`src/rtl/core101_pkg.sv`:
```
// Shared core101 definitions: PC source and fault encodings, fetch FSM states and the NOP word.
// The control unit imports the same package, so encodings stay consistent across the core.
package core101_pkg;

  typedef enum logic [1:0] {
    PC_SRC_PLUS4  = 2'b00,
    PC_SRC_BRANCH = 2'b01,
    PC_SRC_JUMP   = 2'b10,
    PC_SRC_RESET  = 2'b11
  } pc_src_t;

  typedef enum logic [1:0] {
    FAULT_NONE     = 2'b00,
    FAULT_MISALIGN = 2'b01,
    FAULT_BUS      = 2'b10
  } fault_t;

  typedef enum logic [1:0] {
    FETCH_IDLE = 2'b00,
    FETCH_REQ  = 2'b01,
    FETCH_WAIT = 2'b10,
    FETCH_DONE = 2'b11
  } fetch_state_t;

  localparam logic [31:0] NOP_WORD = 32'h0000_0013;

  typedef struct packed {
    logic        vld;
    pc_src_t     src;
    logic [31:0] target;
  } pc_pend_t;

  // Plain 32-bit add; the carry out of bit 31 is dropped so the PC wraps.
  function automatic logic [31:0] pc_plus4(input logic [31:0] pc);
    return pc + 32'd4;
  endfunction

endpackage

```
`src/rtl/fetch_unit_if.sv`:
```
// Control and instruction-memory signals of the fetch unit; master is the fetch unit itself,
// slave is the surrounding core (control unit, execute stage, memory).
interface fetch_unit_if;

  logic        pc_set_val_in;
  logic [1:0]  pc_src_in;
  logic        ir_set_val_in;
  logic [31:0] branch_target_in;
  logic [31:0] jump_target_in;
  logic        imem_req_valid_out;
  logic        imem_req_ready_in;
  logic [31:0] imem_addr_out;
  logic        imem_resp_valid_in;
  logic [31:0] imem_resp_data_in;
  logic        imem_resp_err_in;
  logic [31:0] pc_out;
  logic [31:0] ir_out;
  logic        fetch_busy_out;
  logic        fetch_done_out;
  logic [1:0]  fetch_fault_out;

  modport master (
    input  pc_set_val_in, pc_src_in, ir_set_val_in, branch_target_in, jump_target_in,
    input  imem_req_ready_in, imem_resp_valid_in, imem_resp_data_in, imem_resp_err_in,
    output imem_req_valid_out, imem_addr_out, pc_out, ir_out,
    output fetch_busy_out, fetch_done_out, fetch_fault_out
  );

  modport slave (
    output pc_set_val_in, pc_src_in, ir_set_val_in, branch_target_in, jump_target_in,
    output imem_req_ready_in, imem_resp_valid_in, imem_resp_data_in, imem_resp_err_in,
    input  imem_req_valid_out, imem_addr_out, pc_out, ir_out,
    input  fetch_busy_out, fetch_done_out, fetch_fault_out
  );

endinterface

```
`src/rtl/pc_next_sel.sv`:
```
// Combinational next-PC select (PC+4 / branch / jump with bit0 cleared / reset vector) and
// word-alignment check of the current PC; zero latency, no handshake.
module pc_next_sel
  import core101_pkg::*;
#(
  parameter logic [31:0] RESET_VECTOR = 32'h0000_0000
) (
  input  logic [31:0] pc,
  input  pc_src_t     src,
  input  logic [31:0] branch_target,
  input  logic [31:0] jump_target,
  output logic [31:0] next_pc,
  output logic        pc_misaligned
);

  always_comb begin
    next_pc = pc_plus4(pc);
    case (src)
      PC_SRC_PLUS4:  next_pc = pc_plus4(pc);
      PC_SRC_BRANCH: next_pc = branch_target;
      PC_SRC_JUMP:   next_pc = {jump_target[31:1], 1'b0};
      PC_SRC_RESET:  next_pc = RESET_VECTOR;
      default:       next_pc = pc_plus4(pc);
    endcase
  end

  assign pc_misaligned = |pc[1:0];

endmodule

```
`src/rtl/fetch_unit.sv`:
```
// Instruction fetch: PC/IR registers plus IDLE->REQ->WAIT->DONE fetch FSM; 3 cycles minimum from
// ir_set to done. Stalls in REQ while imem is not ready and in WAIT until a response arrives.
module fetch_unit #(
  parameter logic [31:0] RESET_VECTOR = 32'h0000_0000,
  parameter logic [31:0] NOP_WORD     = core101_pkg::NOP_WORD
) (
  input  logic         fetch_unit_clock_in,
  input  logic         fetch_unit_reset_in,
  fetch_unit_if.master bus
);
  import core101_pkg::*;

  fetch_state_t state;
  logic [31:0]  pc;
  logic [31:0]  ir;
  fault_t       fault;
  pc_pend_t     pend;
  logic         fetch_defer;
  logic         resp_got;
  logic         req_vld;
  logic         busy;
  logic         done;

  pc_src_t      live_src;
  pc_src_t      sel_src;
  logic [31:0]  sel_branch;
  logic [31:0]  sel_jump;
  logic [31:0]  next_pc;
  logic         pc_misaligned;
  logic         fetch_req;
  logic         resp_take;
  logic [31:0]  resp_word;
  fault_t       resp_fault;

  assign live_src = pc_src_t'(bus.pc_src_in);

  // A PC request in the same cycle as DONE entry beats the stored pending entry.
  assign sel_src    = bus.pc_set_val_in ? live_src             : pend.src;
  assign sel_branch = bus.pc_set_val_in ? bus.branch_target_in : pend.target;
  assign sel_jump   = bus.pc_set_val_in ? bus.jump_target_in   : pend.target;

  pc_next_sel #(
    .RESET_VECTOR (RESET_VECTOR)
  ) u_pc_next_sel (
    .pc            (pc),
    .src           (sel_src),
    .branch_target (sel_branch),
    .jump_target   (sel_jump),
    .next_pc       (next_pc),
    .pc_misaligned (pc_misaligned)
  );

  assign fetch_req = bus.ir_set_val_in || fetch_defer;

  // Responses count only from the request handshake cycle onward, and only once per fetch.
  assign resp_take = bus.imem_resp_valid_in &&
                     (((state == FETCH_REQ) && bus.imem_req_ready_in) ||
                      ((state == FETCH_WAIT) && !resp_got));

  assign resp_word  = bus.imem_resp_err_in ? NOP_WORD  : bus.imem_resp_data_in;
  assign resp_fault = bus.imem_resp_err_in ? FAULT_BUS : FAULT_NONE;

  always_ff @(posedge fetch_unit_clock_in or negedge fetch_unit_reset_in) begin
    if (!fetch_unit_reset_in) begin
      state       <= FETCH_IDLE;
      pc          <= RESET_VECTOR;
      ir          <= NOP_WORD;
      fault       <= FAULT_NONE;
      pend        <= '0;
      fetch_defer <= 1'b0;
      resp_got    <= 1'b0;
      req_vld     <= 1'b0;
      busy        <= 1'b0;
      done        <= 1'b0;
    end else begin
      done <= 1'b0;

      if (resp_take) begin
        ir       <= resp_word;
        fault    <= resp_fault;
        resp_got <= 1'b1;
      end

      case (state)
        FETCH_IDLE: begin
          if (bus.pc_set_val_in) begin
            pc <= next_pc;
          end
          // A fetch coinciding with a PC update is replayed next cycle against the new PC.
          fetch_defer <= fetch_req && bus.pc_set_val_in;
          if (fetch_req && !bus.pc_set_val_in) begin
            if (pc_misaligned) begin
              done  <= 1'b1;
              fault <= FAULT_MISALIGN;
              ir    <= NOP_WORD;
            end else begin
              state   <= FETCH_REQ;
              req_vld <= 1'b1;
              busy    <= 1'b1;
              fault   <= FAULT_NONE;
            end
          end
        end

        FETCH_REQ: begin
          if (bus.pc_set_val_in) begin
            pend.vld    <= 1'b1;
            pend.src    <= live_src;
            pend.target <= (live_src == PC_SRC_JUMP) ? bus.jump_target_in : bus.branch_target_in;
          end
          if (bus.imem_req_ready_in) begin
            state   <= FETCH_WAIT;
            req_vld <= 1'b0;
          end
        end

        FETCH_WAIT: begin
          if (bus.pc_set_val_in) begin
            pend.vld    <= 1'b1;
            pend.src    <= live_src;
            pend.target <= (live_src == PC_SRC_JUMP) ? bus.jump_target_in : bus.branch_target_in;
          end
          if (resp_got || bus.imem_resp_valid_in) begin
            state    <= FETCH_DONE;
            busy     <= 1'b0;
            done     <= 1'b1;
            resp_got <= 1'b0;
            pend     <= '0;
            if (bus.pc_set_val_in || pend.vld) begin
              pc <= next_pc;
            end
          end
        end

        FETCH_DONE: begin
          state <= FETCH_IDLE;
          if (bus.pc_set_val_in) begin
            pc <= next_pc;
          end
        end

        default: state <= FETCH_IDLE;
      endcase
    end
  end

  assign bus.imem_req_valid_out = req_vld;
  assign bus.imem_addr_out      = pc;
  assign bus.pc_out             = pc;
  assign bus.ir_out             = ir;
  assign bus.fetch_busy_out     = busy;
  assign bus.fetch_done_out     = done;
  assign bus.fetch_fault_out    = fault;

endmodule

```
`src/flat_wrapper.sv`:
```
// flat-port wrapper written by rule: the top's interface ports become plain ports
module fetch_unit_flat import core101_pkg::*;
#(
  parameter logic [31:0] RESET_VECTOR = 32'h0000_0000,
  parameter logic [31:0] NOP_WORD     = core101_pkg::NOP_WORD
)
  (fetch_unit_clock_in, fetch_unit_reset_in, bus_pc_set_val_in, bus_pc_src_in, bus_ir_set_val_in, bus_branch_target_in, bus_jump_target_in, bus_imem_req_ready_in, bus_imem_resp_valid_in, bus_imem_resp_data_in, bus_imem_resp_err_in, bus_imem_req_valid_out, bus_imem_addr_out, bus_pc_out, bus_ir_out, bus_fetch_busy_out, bus_fetch_done_out, bus_fetch_fault_out);
  fetch_unit_if bus_i ();
  input  logic fetch_unit_clock_in;
  input  logic fetch_unit_reset_in;
  input wire logic [$bits(bus_i.pc_set_val_in)-1:0] bus_pc_set_val_in;
  input wire logic [$bits(bus_i.pc_src_in)-1:0] bus_pc_src_in;
  input wire logic [$bits(bus_i.ir_set_val_in)-1:0] bus_ir_set_val_in;
  input wire logic [$bits(bus_i.branch_target_in)-1:0] bus_branch_target_in;
  input wire logic [$bits(bus_i.jump_target_in)-1:0] bus_jump_target_in;
  input wire logic [$bits(bus_i.imem_req_ready_in)-1:0] bus_imem_req_ready_in;
  input wire logic [$bits(bus_i.imem_resp_valid_in)-1:0] bus_imem_resp_valid_in;
  input wire logic [$bits(bus_i.imem_resp_data_in)-1:0] bus_imem_resp_data_in;
  input wire logic [$bits(bus_i.imem_resp_err_in)-1:0] bus_imem_resp_err_in;
  output wire logic [$bits(bus_i.imem_req_valid_out)-1:0] bus_imem_req_valid_out;
  output wire logic [$bits(bus_i.imem_addr_out)-1:0] bus_imem_addr_out;
  output wire logic [$bits(bus_i.pc_out)-1:0] bus_pc_out;
  output wire logic [$bits(bus_i.ir_out)-1:0] bus_ir_out;
  output wire logic [$bits(bus_i.fetch_busy_out)-1:0] bus_fetch_busy_out;
  output wire logic [$bits(bus_i.fetch_done_out)-1:0] bus_fetch_done_out;
  output wire logic [$bits(bus_i.fetch_fault_out)-1:0] bus_fetch_fault_out;
  assign bus_i.pc_set_val_in = bus_pc_set_val_in;
  assign bus_i.pc_src_in = bus_pc_src_in;
  assign bus_i.ir_set_val_in = bus_ir_set_val_in;
  assign bus_i.branch_target_in = bus_branch_target_in;
  assign bus_i.jump_target_in = bus_jump_target_in;
  assign bus_i.imem_req_ready_in = bus_imem_req_ready_in;
  assign bus_i.imem_resp_valid_in = bus_imem_resp_valid_in;
  assign bus_i.imem_resp_data_in = bus_imem_resp_data_in;
  assign bus_i.imem_resp_err_in = bus_imem_resp_err_in;
  assign bus_imem_req_valid_out = bus_i.imem_req_valid_out;
  assign bus_imem_addr_out = bus_i.imem_addr_out;
  assign bus_pc_out = bus_i.pc_out;
  assign bus_ir_out = bus_i.ir_out;
  assign bus_fetch_busy_out = bus_i.fetch_busy_out;
  assign bus_fetch_done_out = bus_i.fetch_done_out;
  assign bus_fetch_fault_out = bus_i.fetch_fault_out;
  fetch_unit #(.RESET_VECTOR(RESET_VECTOR), .NOP_WORD(NOP_WORD)) u_core (.fetch_unit_clock_in(fetch_unit_clock_in), .fetch_unit_reset_in(fetch_unit_reset_in), .bus(bus_i));
endmodule
```
`config.mk`:
```
export PLATFORM = asap7
export DESIGN_NAME = fetch_unit_flat
export DESIGN_NICKNAME = d
export VERILOG_FILES = /design/src/rtl/core101_pkg.sv /design/src/rtl/fetch_unit_if.sv /design/src/rtl/pc_next_sel.sv /design/src/rtl/fetch_unit.sv /design/src/flat_wrapper.sv
export SDC_FILE = /design/constraint.sdc
export NUM_CORES = 1
export LEC_CHECK = 0
export BUFFER_PORTS_ARGS = -buffer_cell BUFx4_ASAP7_75t_R
export CAP_MARGIN = 20
export CORE_ASPECT_RATIO = 0.75
export CORE_MARGIN = 1.2
export CORE_UTILIZATION = 55
export CORNER = WC
export CTS_BUF_LIST = BUFx8_ASAP7_75t_R BUFx16f_ASAP7_75t_R
export DETAILED_ROUTE_END_ITERATION = 6
export PLACE_DENSITY = 0.86
export RECOVER_POWER = 25
export SLEW_MARGIN = 20
export SYNTH_ARGS = -nofsm -noshare
export SYNTH_HDL_FRONTEND = slang
export SYNTH_SLANG_ARGS = --single-unit
```
`constraint.sdc`:
```
# times in ps, capacitances in fF
create_clock -name fetch_unit_clock_in -period 1460 [get_ports fetch_unit_clock_in]
set_input_delay 292 -clock fetch_unit_clock_in [delete_from_list [all_inputs] [get_ports fetch_unit_clock_in]]
set_output_delay 292 -clock fetch_unit_clock_in [all_outputs]
set_load 10 [all_outputs]
```
=== Word-level counts from Yosys, hierarchy flattened ===
Index checks and enable logic that the tools add are counted.

* Output and inout bits: 101
* Word-level logic and storage cells: 89
* Flip-flop bits (word level): 108
* Input bits: 105

* Multiplexer cells: 40
* Eq/ne operators: 13
* Reduce and logical (&&, ||, !) cells: 23
* Add/sub/neg operators: 1

{| class="wikitable"
|+ Operators with widths
! kind !! count
|-
| 2-to-1 mux 32 bit || 11
|-
| case mux 32 bit (4 select lines) || 1
|-
| 2-to-1 mux 35 bit || 2
|-
| case mux 35 bit (2 select lines) || 1
|-
| case mux 32 bit (2 select lines) || 1
|-
| adder 32 x 3 -> 32 bit (second input constant) || 1
|-
| 2-to-1 mux 2 bit || 9
|-
| AND reduction 4 bit || 4
|-
| 2-to-1 mux 1 bit || 11
|-
| == test 2 bit (second input constant) || 5
|-
| inequality test 2 bit (second input constant) || 4
|-
| case mux 2 bit (4 select lines) || 1
|-
| nonzero test 2 bit || 4
|-
| case mux 1 bit (2 select lines) || 3
|-
| logical AND 1 bit || 5
|-
| == test 2 x 1 -> 1 bit (second input constant) || 2
|-
| logical NOT 2 bit || 2
|-
| logical OR 1 bit || 4
|-
| inequality test 2 x 1 -> 1 bit (second input constant) || 2
|-
| OR reduction 2 bit || 2
|-
| logical NOT 1 bit || 2
|}

=== Logic depth before layout (Yosys ltp) ===
Gate-level depths: netlist (run 1).

* Word-level depth: 8
* Gate-level depth with buffers: 9
* Depth with buffers taken out: 6

=== By module ===
A second synthesis (run 1) with hierarchy kept.

* Cells, all modules: 823
* Area, all modules: 110.254 um^2

{| class="wikitable"
|+ By module, submodules not included
! module !! times used !! area each (um^2) !! cells each !! sequential area each (um^2)
|-
| fetch_unit || 1 || 91.781 || 667 || 40.941
|-
| pc_next_sel || 1 || 18.473 || 156 || 0.000
|}

=== Least setup slack after synthesis (run 1) ===
OpenSTA, ideal clock, no wires.

* Path kind: input to register
* Start point: input port bus_pc_set_val_in
* End point: register u_core.pc[7] (netlist: u_core.bus.imem_addr_out[7])
* Buffers on the path: 2
* Setup time: 38.8 ps
* Path slack: 757.7 ps
* Stages: 8
* Required time: 1421.2 ps
* Arrival time: 663.4 ps
* Path through: BUFx2 -> INVx1 -> OR3x1 -> AND2x2 -> BUFx3 -> OR4x2 -> OA211x2 -> OAI21x1

* Word-level cells in the longest chain between the ends: 6
* Elaborated cells between the ends (all ways): 16
* Those cells by class: eq/ne: 5; mux: 8; reduce/logical: 3

{| class="wikitable"
|+ RTL lines
! item !! line !! RTL
|-
| start: declaration || flat_wrapper.sv:11 || <nowiki>input wire logic [$bits(bus_i.pc_set_val_in)-1:0] bus_pc_set_val_in;</nowiki>
|-
| 2-to-1 mux 2 bit || fetch_unit.sv:38 || <nowiki>assign sel_src = bus.pc_set_val_in ? live_src : pend.src;</nowiki>
|-
| == test 2 bit, or another cell as far along || pc_next_sel.sv:18 || <nowiki>case (src)</nowiki>
|-
| case mux 32 bit (4 select lines) || pc_next_sel.sv:18 ||
|-
| 2-to-1 mux 32 bit || fetch_unit.sv:129 || <nowiki>if (bus.pc_set_val_in || pend.vld) begin</nowiki>
|-
| 2-to-1 mux 32 bit || fetch_unit.sv:123 || <nowiki>if (resp_got || bus.imem_resp_valid_in) begin</nowiki>
|-
| case mux 32 bit (2 select lines) || fetch_unit.sv:84 || <nowiki>case (state)</nowiki>
|-
| end signal: assignment || fetch_unit.sv:87 || <nowiki>pc <= next_pc;</nowiki>
|-
| end signal: assignment || fetch_unit.sv:130 || <nowiki>pc <= next_pc;</nowiki>
|-
| end signal: assignment || fetch_unit.sv:138 || <nowiki>pc <= next_pc;</nowiki>
|-
| end: declaration || fetch_unit.sv:14 || <nowiki>logic [31:0] pc;</nowiki>
|}

Several ways; a longest one is shown, not always the timed one. The select of a mux whose other input is x is not followed.
A chain may end at the register's enable or synchronous reset.

=== Worst setup path in the final report (run 1) ===
* Start point: input port bus_pc_set_val_in
* End point: register u_core.pc[15] (netlist: u_core.bus.imem_addr_out[15])

Same word-level chain as after synthesis.

==> results of run 1 <==
-- where the power goes --
part	internal, uW	switching [uW]	total (uW)
Clock	19.4	26.9	46.3
Combinational	105	195	301
Sequential	103	25.8	129
-- flip-flops by register name (all words and copies together) (netlist names) --
name,count
u_core.bus.fetch_done_out,1
u_core.pend,35
u_core.bus.fetch_fault_out,2
u_core.bus.fetch_busy_out,1
u_core.fetch_defer,1
u_core.bus.ir_out,32
u_core.state,2
u_core.bus.imem_req_valid_out,1
u_core.resp_got,1
u_core.bus.imem_addr_out,32
-- area by class of cell --
type / count / area, sq um
clock buffer: 9 / 1.57
clock inverter: 7 / 1.02
fill: 946 / 50.8
inverter: 105 / 4.61
multi-input combinational: 457 / 48.1
sequential: 108 / 40.9
tap: 84 / 2.45
tie: 108 / 4.72
timing repair buffer: 220 / 22.2
-- layout by cell type (no fill, tap or decap), types with 3 or more instances in the layout --
master and count:
AND2x2 37, AND3x1 70, AO21x1 56, AO221x1 4
AO222x2 3, AO22x1 7, AO32x1 25, AOI21x1 48
AOI22x1 3, BUFx2 13, BUFx4 205, BUFx8 9
DFFASRHQNx1 108, INVx1 104, NAND2x1 16, NOR2x1 15
OA211x2 11, OA21x2 39, OA22x2 4, OAI21x1 15
OAI22x1 35, OR2x2 10, OR3x1 21, OR4x1 15
OR4x2 4, OR5x1 5, TIEHIx1 108, XOR2x2 3
-- cell families (layout without fill, tap and decap cells) --
| logic type | after synthesis | in the layout | synth area share [%] |
|---|---|---|---|
| AO/OA/AOI/OAI | 255 | 255 | 29.2 |
| XOR/XNOR | 4 | 4 | 0.636 |
| buffers and inverters | 203 | 341 | 11.7 |
| flip-flops | 108 | 108 | 40.6 |
| other | 1 | 108 | 0.0434 |
| AND/OR/NAND/NOR | 198 | 198 | 17.8 |
-- worst reg2reg max path: stages (launching register included) --
cell         delay [ps]
DFFASRHQNx1         125
INVx1                39
AND2x2               48
AO21x1               77
NAND2x1              87
BUFx2                99
OR4x2                84
OA211x2              58
-- worst max path at each step --
stage / start / endpoint
global placement: bus_pc_set_val_in / u_core.bus.imem_addr_out[15]
CTS: bus_pc_set_val_in / u_core.bus.imem_addr_out[15]
global route: bus_pc_set_val_in / u_core.bus.imem_addr_out[15]
floorplan: bus_pc_set_val_in / u_core.bus.imem_addr_out[7]
finish: bus_pc_set_val_in / u_core.bus.imem_addr_out[15]
detailed placement: bus_pc_set_val_in / u_core.bus.imem_addr_out[15]
-- routing by layer --
metal / vias to the layer above / GRT usage, %
M7: - / 0
M6: 0 / 0
M5: 0 / 4.45
M4: 187 / 4.56
M3: 856 / 22.4
M2: 4398 / 28.9
M1: 3016 / -
-- per-stage QoR --
stage / std cells / worst slack, ps / power [uW] / hold slack, ps / utilization [%]
2_1_floorplan: 876 / 758 / 371 / 78.0 / -
3_3_place_gp: 1078 / 633 / 428 / 80.6 / 69.5
3_5_place_dp: 1078 / 621 / 430 / 81.4 / 69.5
4_1_cts: 1094 / 709 / 476 / 80.9 / 71.0
5_1_grt: 1098 / 687 / 489 / 82.7 / 71.2
6_report: 1098 / 693 / 476 / 81.1 / 71.2
==> flow_metrics.tcl, run 1 <==
set metrics [dict create \
    clockBufferDepth 2 \
    drive_gt1_share_pct 35.0 \
    skew_ps 7.81 \
    whs_path_depth 1 \
    holdCritPathClass "reg -> reg" \
    clock_latency_ps 84 \
    relSlewSlack_pct 13.2 \
    timing.final.crit_share_pct 52.6 \
    max_freq_mhz 1300 \
    slowest_delay_ps 106 \
    ys_ff_latch 108 \
    status "completed" \
    cts_tree "built" \
    die_h_microns 14.1 \
    leakagePower_uw 1.41 \
    top_layer "M5" \
    m3_length_mm 1.19 \
    clock-sinks 108 \
    hold-path-endpoint "u_core.pend[27]" \
    n_antenna_cell 0 \
    viasPerCell 7.70 \
    syn_avg_cell_area_sq_um 0.131 \
    nets 1114 \
    drt_pass1_iterations 4 \
    maxCapViolCount 0 \
    drc 0 \
    grt-ovfl-total 0 \
    cts.hold.buffers_added 0 \
    ioPinCount 206 \
    required_ps 1511 \
    initial_utilization_pct 57.2 \
    hold_viol 0 \
    finalCriticalPeriod_ps 767 \
    peakVddDrop_v 0.00220 \
    ys.flop_type "DFFASRHQNx1" \
    vias 8457 \
    maxSlewViolCount 0 \
    gr-usage-all-layers_pct 12.2 \
    syn2layout_area_growth_pct 24.5 \
    final_area_sq_um 126 \
    yosysWarningCount 1 \
    worst_pin_slew_ps 278 \
    clkTransAtPathRegs_ps 31 \
    yosysTopAreaCell "DFFASRHQNx1" \
    powerDensity_nw_per_um2 3790 \
    critPathSlowestCell "BUFx2" \
    crit_cells 8 \
    cts_setup_buffers 0 \
    wl_m2_microns 850 \
    ys_top_cells_by_area "DFFASRHQNx1, BUFx2, AND3x1, AOI21x1, OAI22x1" \
    reg2reg_slack_ps 834 \
    grt_max_degree 75 \
    placed_cell_area_sq_um 123 \
    cp-start-kind "input port" \
    routed_wl_mm 2.61 \
    grt_setup_unrepaired "false" \
    min-delay-start "u_core.pend[27]" \
    yosysMostFrequentCell "DFFASRHQNx1" \
    cts_buffers 9 \
    crit_chain "BUFx4 > INVx1 > OR3x1 > NAND2x1 > BUFx2 > AND3x1 > AO221x1 > AO32x1" \
    dpl.hpwl_mm 1.97 \
    r2r-end "u_core.bus.imem_addr_out[13]" \
    setup_tns_ps 0 \
    clockRootBuffer "BUFx8" \
    portBuffers 205 \
    syn_inst 769 \
    ys_seq_area_share_pct 40.6 \
    antenna_left 0 \
    synth.distinct_cells 36 \
    yosysTopAreaCellShare_pct 40.6 \
    critPathKind "in -> reg" \
    worstReg2RegStart "u_core.state[1]" \
    arrival_ps 818 \
    grt_pass1_wl_mm 3.97 \
    coreArea_sq_um 176 \
    first_global_vias 7474 \
    crit_path_end_kind "flop" \
    dr_wl_m4_microns 409 \
    syn_area_sq_um 101 \
    rows 42 \
    htree_levels 3 \
    finalSetupViolCount 0 \
    cp_top_family "buffers and inverters" \
    gp_congestion 0.568 \
    wl_per_cell_microns 2.38 \
    drt_iter0_drc 253 \
    crit_buf_inv 3 \
    r2r_cells 7 \
    die_x_microns 18.0 \
    async_flop_share_pct 100 \
    path_max_fanout 43 \
    post_cts_resized 0 \
    synthTopCellsByCount "DFFASRHQNx1, INVx1, BUFx2" \
    die_area_sq_um 255 \
]
No activity file was read; power rests on OpenSTA's default activity.
==> inputs of run 2 (changes only) <==
--- a/config.mk
+++ b/config.mk
@@ -9,11 +9,11 @@
 export CAP_MARGIN = 20
 export CORE_ASPECT_RATIO = 0.75
 export CORE_MARGIN = 1.2
-export CORE_UTILIZATION = 55
+export CORE_UTILIZATION = 49
 export CORNER = WC
 export CTS_BUF_LIST = BUFx8_ASAP7_75t_R BUFx16f_ASAP7_75t_R
 export DETAILED_ROUTE_END_ITERATION = 6
-export PLACE_DENSITY = 0.86
+export PLACE_DENSITY = 0.81
 export RECOVER_POWER = 25
 export SLEW_MARGIN = 20
 export SYNTH_ARGS = -nofsm -noshare
==> constraint.sdc (replaced) <==
# times in ps, capacitances in fF
create_clock -name fetch_unit_clock_in -period 648 [get_ports fetch_unit_clock_in]
set_input_delay 129.6 -clock fetch_unit_clock_in [delete_from_list [all_inputs] [get_ports fetch_unit_clock_in]]
set_output_delay 129.6 -clock fetch_unit_clock_in [all_outputs]
set_load 10 [all_outputs]
==> run 2 against run 1 <==
Compared with the run above: critical path depth down 2; total power up 130%; count of clock-buffer cells in the layout unchanged; clock power up 120%; core utilization down 8.0 points; combinational power up 130%; sequential cell count unchanged; die area up 10%; critical path type is now reg -> reg.
==> flow_metrics.tcl, run 2 (synthesis gave the netlist of run 1 again) <==
set metrics [dict create \
    top_register "u_core.pend" \
    die_h_microns 14.8 \
    maxCapViolCount 0 \
    grt_setup_unrepaired "false" \
    status "completed" \
    coreArea_sq_um 201 \
    layout_commonest_cell "BUFx4" \
    post_cts_resized 0 \
    drc 0 \
    worst_pin_slew_ps 265 \
    hold_viol 0 \
    critPathKind "reg -> reg" \
    die_x_microns 19.0 \
    path_max_fanout 9 \
    htree_levels 3 \
    antenna_left 0 \
    cp-start-kind "flop" \
    syn2layout_area_growth_pct 25.7 \
    arrival_ps 611 \
    dpl.hpwl_mm 2.08 \
    ioPinCount 206 \
    die_area_sq_um 281 \
    required_ps 696 \
    holdCritPathClass "in -> async" \
    initial_utilization_pct 50.3 \
    leakagePower_uw 1.43 \
    grt_max_degree 71 \
    clkTransAtPathRegs_ps 31 \
    cts.hold.buffers_added 0 \
    rows 45 \
    crit_path_end_kind "flop" \
    drt_iter0_drc 197 \
    cts_buffers 9 \
    m3_length_mm 1.15 \
    grt-ovfl-total 0 \
    wl_m2_microns 932 \
    finalCriticalPeriod_ps 563 \
    finalSetupViolCount 0 \
    viasPerCell 7.66 \
    nets 1122 \
    vias 8514 \
    portBuffers 205 \
    first_global_vias 7594 \
    clockRootBuffer "BUFx8" \
    clock_latency_ps 84 \
    drt_pass1_iterations 4 \
    setup_ws_ps 85.1 \
    largest_reg_flops 35 \
    drive_gt1_share_pct 35.4 \
    routed_wl_mm 2.66 \
    dr_wl_m4_microns 403 \
    max_freq_mhz 1780 \
    timing.final.crit_share_pct 86.9 \
    cts_tree "built" \
    powerDensity_nw_per_um2 8490 \
    gp_congestion 0.594 \
    relSlewSlack_pct 17.3 \
    wl_per_cell_microns 2.39 \
    setup_tns_ps 0 \
    cts_setup_buffers 0 \
    preCtsSetupSlack_ps 83.9 \
    grt_pass1_wl_mm 4.10 \
    mostFrequentLayoutCells "BUFx4, DFFASRHQNx1, TIEHIx1, INVx1, AND3x1" \
    skew_ps 7.33 \
    peakVddDrop_v 0.00594 \
    n_antenna_cell 0 \
    maxSlewViolCount 0 \
    gr-usage-all-layers_pct 11.3 \
    clockBufferDepth 2 \
    clock-sinks 108 \
]
[run 2: cell count changes in the layout (fill, tap and decap cells not counted), moves of 2 or more]
cell    before  now
INVx4        1    3
BUFx3        0    3
INVx8        2    0
BUFx6f       2    6
[run 2: worst max-delay path, stage by stage (launching register included)]
cell	delay (ps)
DFFASRHQNx1	120
OR4x1	104
OR4x2	95
OR4x1	77
OR5x1	77
AO21x1	37
AOI22x1	21
[run 2: path summary, 6_finish.rpt]
| kind | start | end | slack, ps | depth (start not counted) |
|---|---|---|---|---|
| setup / recovery | u_core.bus.imem_addr_out[2] | u_core.bus.imem_addr_out[24] | 85 | 6 |
| hold / removal | fetch_unit_reset_in | u_core.bus.ir_out[6] | 47 | 1 |
| setup reg to reg | u_core.bus.imem_addr_out[2] | u_core.bus.imem_addr_out[24] | 85 | 6 |
| hold reg to reg | u_core.pend[25] | u_core.pend[25] | 81 | 1 |
| max in group asynchronous | fetch_unit_reset_in | u_core.bus.ir_out[4] | 318 | 3 |
| min in group fetch_unit_clock_in | u_core.pend[25] | u_core.pend[25] | 81 | 1 |
[run 2: where the power goes]
group	internal, uW	leakage [uW]	switching (uW)
combinational	242	1.16	441
clock	42.9	0.0423	59.0
sequential	232	0.227	58.5
[run 2: through the flow]
| step | std cells | hold WS [ps] | utilization (%) | power (uW) | cell area, sq um |
|---|---|---|---|---|---|
| after detailed placement | 1094 | 82.4 | 61.8 | 977 | 124 |
| after CTS | 1110 | 80.8 | 63.0 | 1080 | 126 |
| final | 1112 | 47.1 | 63.2 | 1080 | 127 |
| after global placement | 1094 | 81.3 | 61.8 | 971 | 124 |
| after global routing | 1112 | 45.3 | 63.2 | 1110 | 127 |
| after floorplan | 876 | 78.0 | - | 836 | 106 |
[run 2: layout make-up]
class                   count  area (sq um)
inverters                 105          4.59
clock buffers               9          1.57
tie cells                 108          4.72
clock inverters             7         0.948
fillers                  1073          74.0
flip-flops and latches    108          40.9
multi-input cells         457          48.1
repair buffers            228          23.3
well taps                  90          2.62
[run 2: routing by layer]
layer	vias up	global-route usage, %
M1	3032	-
M2	4495	27.6
M3	811	19.6
M4	172	3.85
M5	2	4.67
M6	2	0
M7	-	0
==> inputs of run 3 (changes only) <==
--- a/config.mk
+++ b/config.mk
@@ -7,11 +7,12 @@
 export LEC_CHECK = 0
 export BUFFER_PORTS_ARGS = -buffer_cell BUFx4_ASAP7_75t_R
 export CAP_MARGIN = 20
+export CELL_PAD_IN_SITES_DETAIL_PLACEMENT = 1
+export CELL_PAD_IN_SITES_GLOBAL_PLACEMENT = 1
 export CORE_ASPECT_RATIO = 0.75
 export CORE_MARGIN = 1.2
-export CORE_UTILIZATION = 49
+export CORE_UTILIZATION = 38
 export CORNER = WC
-export CTS_BUF_LIST = BUFx8_ASAP7_75t_R BUFx16f_ASAP7_75t_R
 export DETAILED_ROUTE_END_ITERATION = 6
 export PLACE_DENSITY = 0.81
 export RECOVER_POWER = 25
==> run 3 against run 2 <==
Compared with the run above: the flow now finishes with violations (slew limit); core utilization is 14 points lower; sequential cell count did not move; sequential power fell by 2%; worst setup slack worse by 5.1 ps; clock skew up 2.3 ps; register-to-register slack worse by 5 ps; critical endpoint unchanged; first-iteration DRC count increased by 39%; largest power group unchanged; routed wire length up 12%.
==> flow_metrics.tcl, run 3 (synthesis gave the netlist of run 1 again) <==
set metrics [dict create \
    clockBufferDepth 2 \
    coreArea_sq_um 258 \
    cp-start-kind "flop" \
    path_max_fanout 9 \
    holdCritPathClass "in -> reg" \
    status "finished, violations left" \
    timing.final.crit_share_pct 87.7 \
    violations "slew limit" \
    die_area_sq_um 350 \
    drt_pass1_iterations 4 \
    gr-usage-all-layers_pct 10.2 \
    hold_viol 0 \
    critPathKind "reg -> reg" \
    die_x_microns 21.2 \
    clock_latency_ps 104 \
    finalSetupViolCount 0 \
    cts_buffers 9 \
    leakagePower_uw 1.42 \
    setup_tns_ps 0 \
    drive_gt1_share_pct 35.9 \
    initial_utilization_pct 39.1 \
    portBuffers 205 \
    drc 0 \
    htree_levels 3 \
    clkTransAtPathRegs_ps 54 \
    drt_iter0_drc 273 \
    cts.hold.buffers_added 0 \
    arrival_ps 640 \
    nFillCells 1773 \
    viasPerCell 7.54 \
    vias 8519 \
    relSlewSlack_pct -46.7 \
    grt_setup_unrepaired "false" \
    post_cts_resized 0 \
    layout_commonest_cell "BUFx4" \
    routed_wl_mm 2.99 \
    skew_ps 9.67 \
    die_h_microns 16.5 \
    required_ps 720 \
    grt_max_degree 62 \
    n_antenna_cell 0 \
    clockRootBuffer "BUFx4" \
    syn2layout_area_growth_pct 25.4 \
    max_freq_mhz 1760 \
    clock-sinks 108 \
    largest_reg_flops 35 \
    gp_congestion 0.572 \
    dpl.hpwl_mm 2.34 \
    first_global_vias 7823 \
    nets 1128 \
    finalPower_uw 1070 \
    rows 51 \
    ioPinCount 206 \
    grt_pass1_wl_mm 4.50 \
    antenna_left 0 \
    peakVddDrop_v 0.00231 \
    top_register "u_core.pend" \
    mostFrequentLayoutCells "BUFx4, DFFASRHQNx1, TIEHIx1, INVx1, AND3x1" \
    grt-ovfl-total 0 \
    powerDensity_nw_per_um2 8440 \
    worst_pin_slew_ps 469 \
    crit_path_end_kind "flop" \
    cts_setup_buffers 0 \
    wl_per_cell_microns 2.65 \
    maxCapViolCount 0 \
    maxSlewViolCount 111 \
    finalCriticalPeriod_ps 568 \
    cts_tree "built" \
]
[run 3: cell types whose count changed in the layout (fill, tap and decap cells not counted), moves of 2 or more]
cell	delta
BUFx2	+9
INVx4	-3
BUFx8	-9
BUFx6f	-4
INVx5	+3
BUFx4	+9
BUFx5	+2
[run 3: cell type report]
type	instances	area (sq um)	area share, %
clock buffer	9	0.919	0.726
clock inverter	7	0.991	0.783
inverter	105	4.61	3.64
multi-input combinational	457	48.1	38.0
sequential	108	40.9	32.4
tap	102	2.97	2.35
tie	108	4.72	3.73
timing repair buffer	234	23.3	18.4
[run 3: worst max-delay path: stages, from the launching register on]
cell and delay [ps]:
DFFASRHQNx1 124, OR4x1 102, OR4x2 94, OR4x1 82
OR5x1 77, AO21x1 37, AOI22x1 21
[run 3: routing by layer]
layer	up-vias	GRT usage, %	wire length [microns]
M5	0	3.82	200
M7	-	0	0
M1	3044	-	-
M6	0	0	0
M2	4661	24.7	1160
M4	171	3.66	343
M3	643	18.1	1290
[run 3: power by group]
part	internal (uW)	switching (uW)	leakage [uW]	total (uW)
clock network	26.8	60.4	0.0297	87.2
logic	244	451	1.16	696
registers	231	53.3	0.227	284
[run 3: final timing paths]
| kind | from | endpoint | slack, ps | cells after the start |
|---|---|---|---|---|
| worst min register to register | u_core.pend[18] | u_core.pend[18] | 80 | 1 |
| worst max register to register | u_core.bus.imem_addr_out[2] | u_core.bus.imem_addr_out[24] | 80 | 6 |
| max in group asynchronous | fetch_unit_reset_in | u_core.pend[24] | 219 | 2 |
| worst min-delay path | bus_branch_target_in[5] | u_core.pend[5] | 61 | 3 |
| min in group asynchronous | fetch_unit_reset_in | u_core.bus.ir_out[7] | 113 | 1 |
| worst max-delay path | u_core.bus.imem_addr_out[2] | u_core.bus.imem_addr_out[24] | 80 | 6 |
[run 3: stage by stage]
stage | instances | instance area, sq um | utilization [%] | worst slack [ps] | hold slack, ps
floorplan | 876 | 106 | - | 108 | 78.0
global placement | 1114 | 125 | 48.3 | 94.3 | 80.5
detailed placement | 1114 | 125 | 48.3 | 87.4 | 81.1
CTS | 1130 | 127 | 49.1 | 82.6 | 49.1
global route | 1130 | 127 | 49.0 | 67.6 | 54.5
finish | 1130 | 127 | 49.0 | 80.0 | 60.6
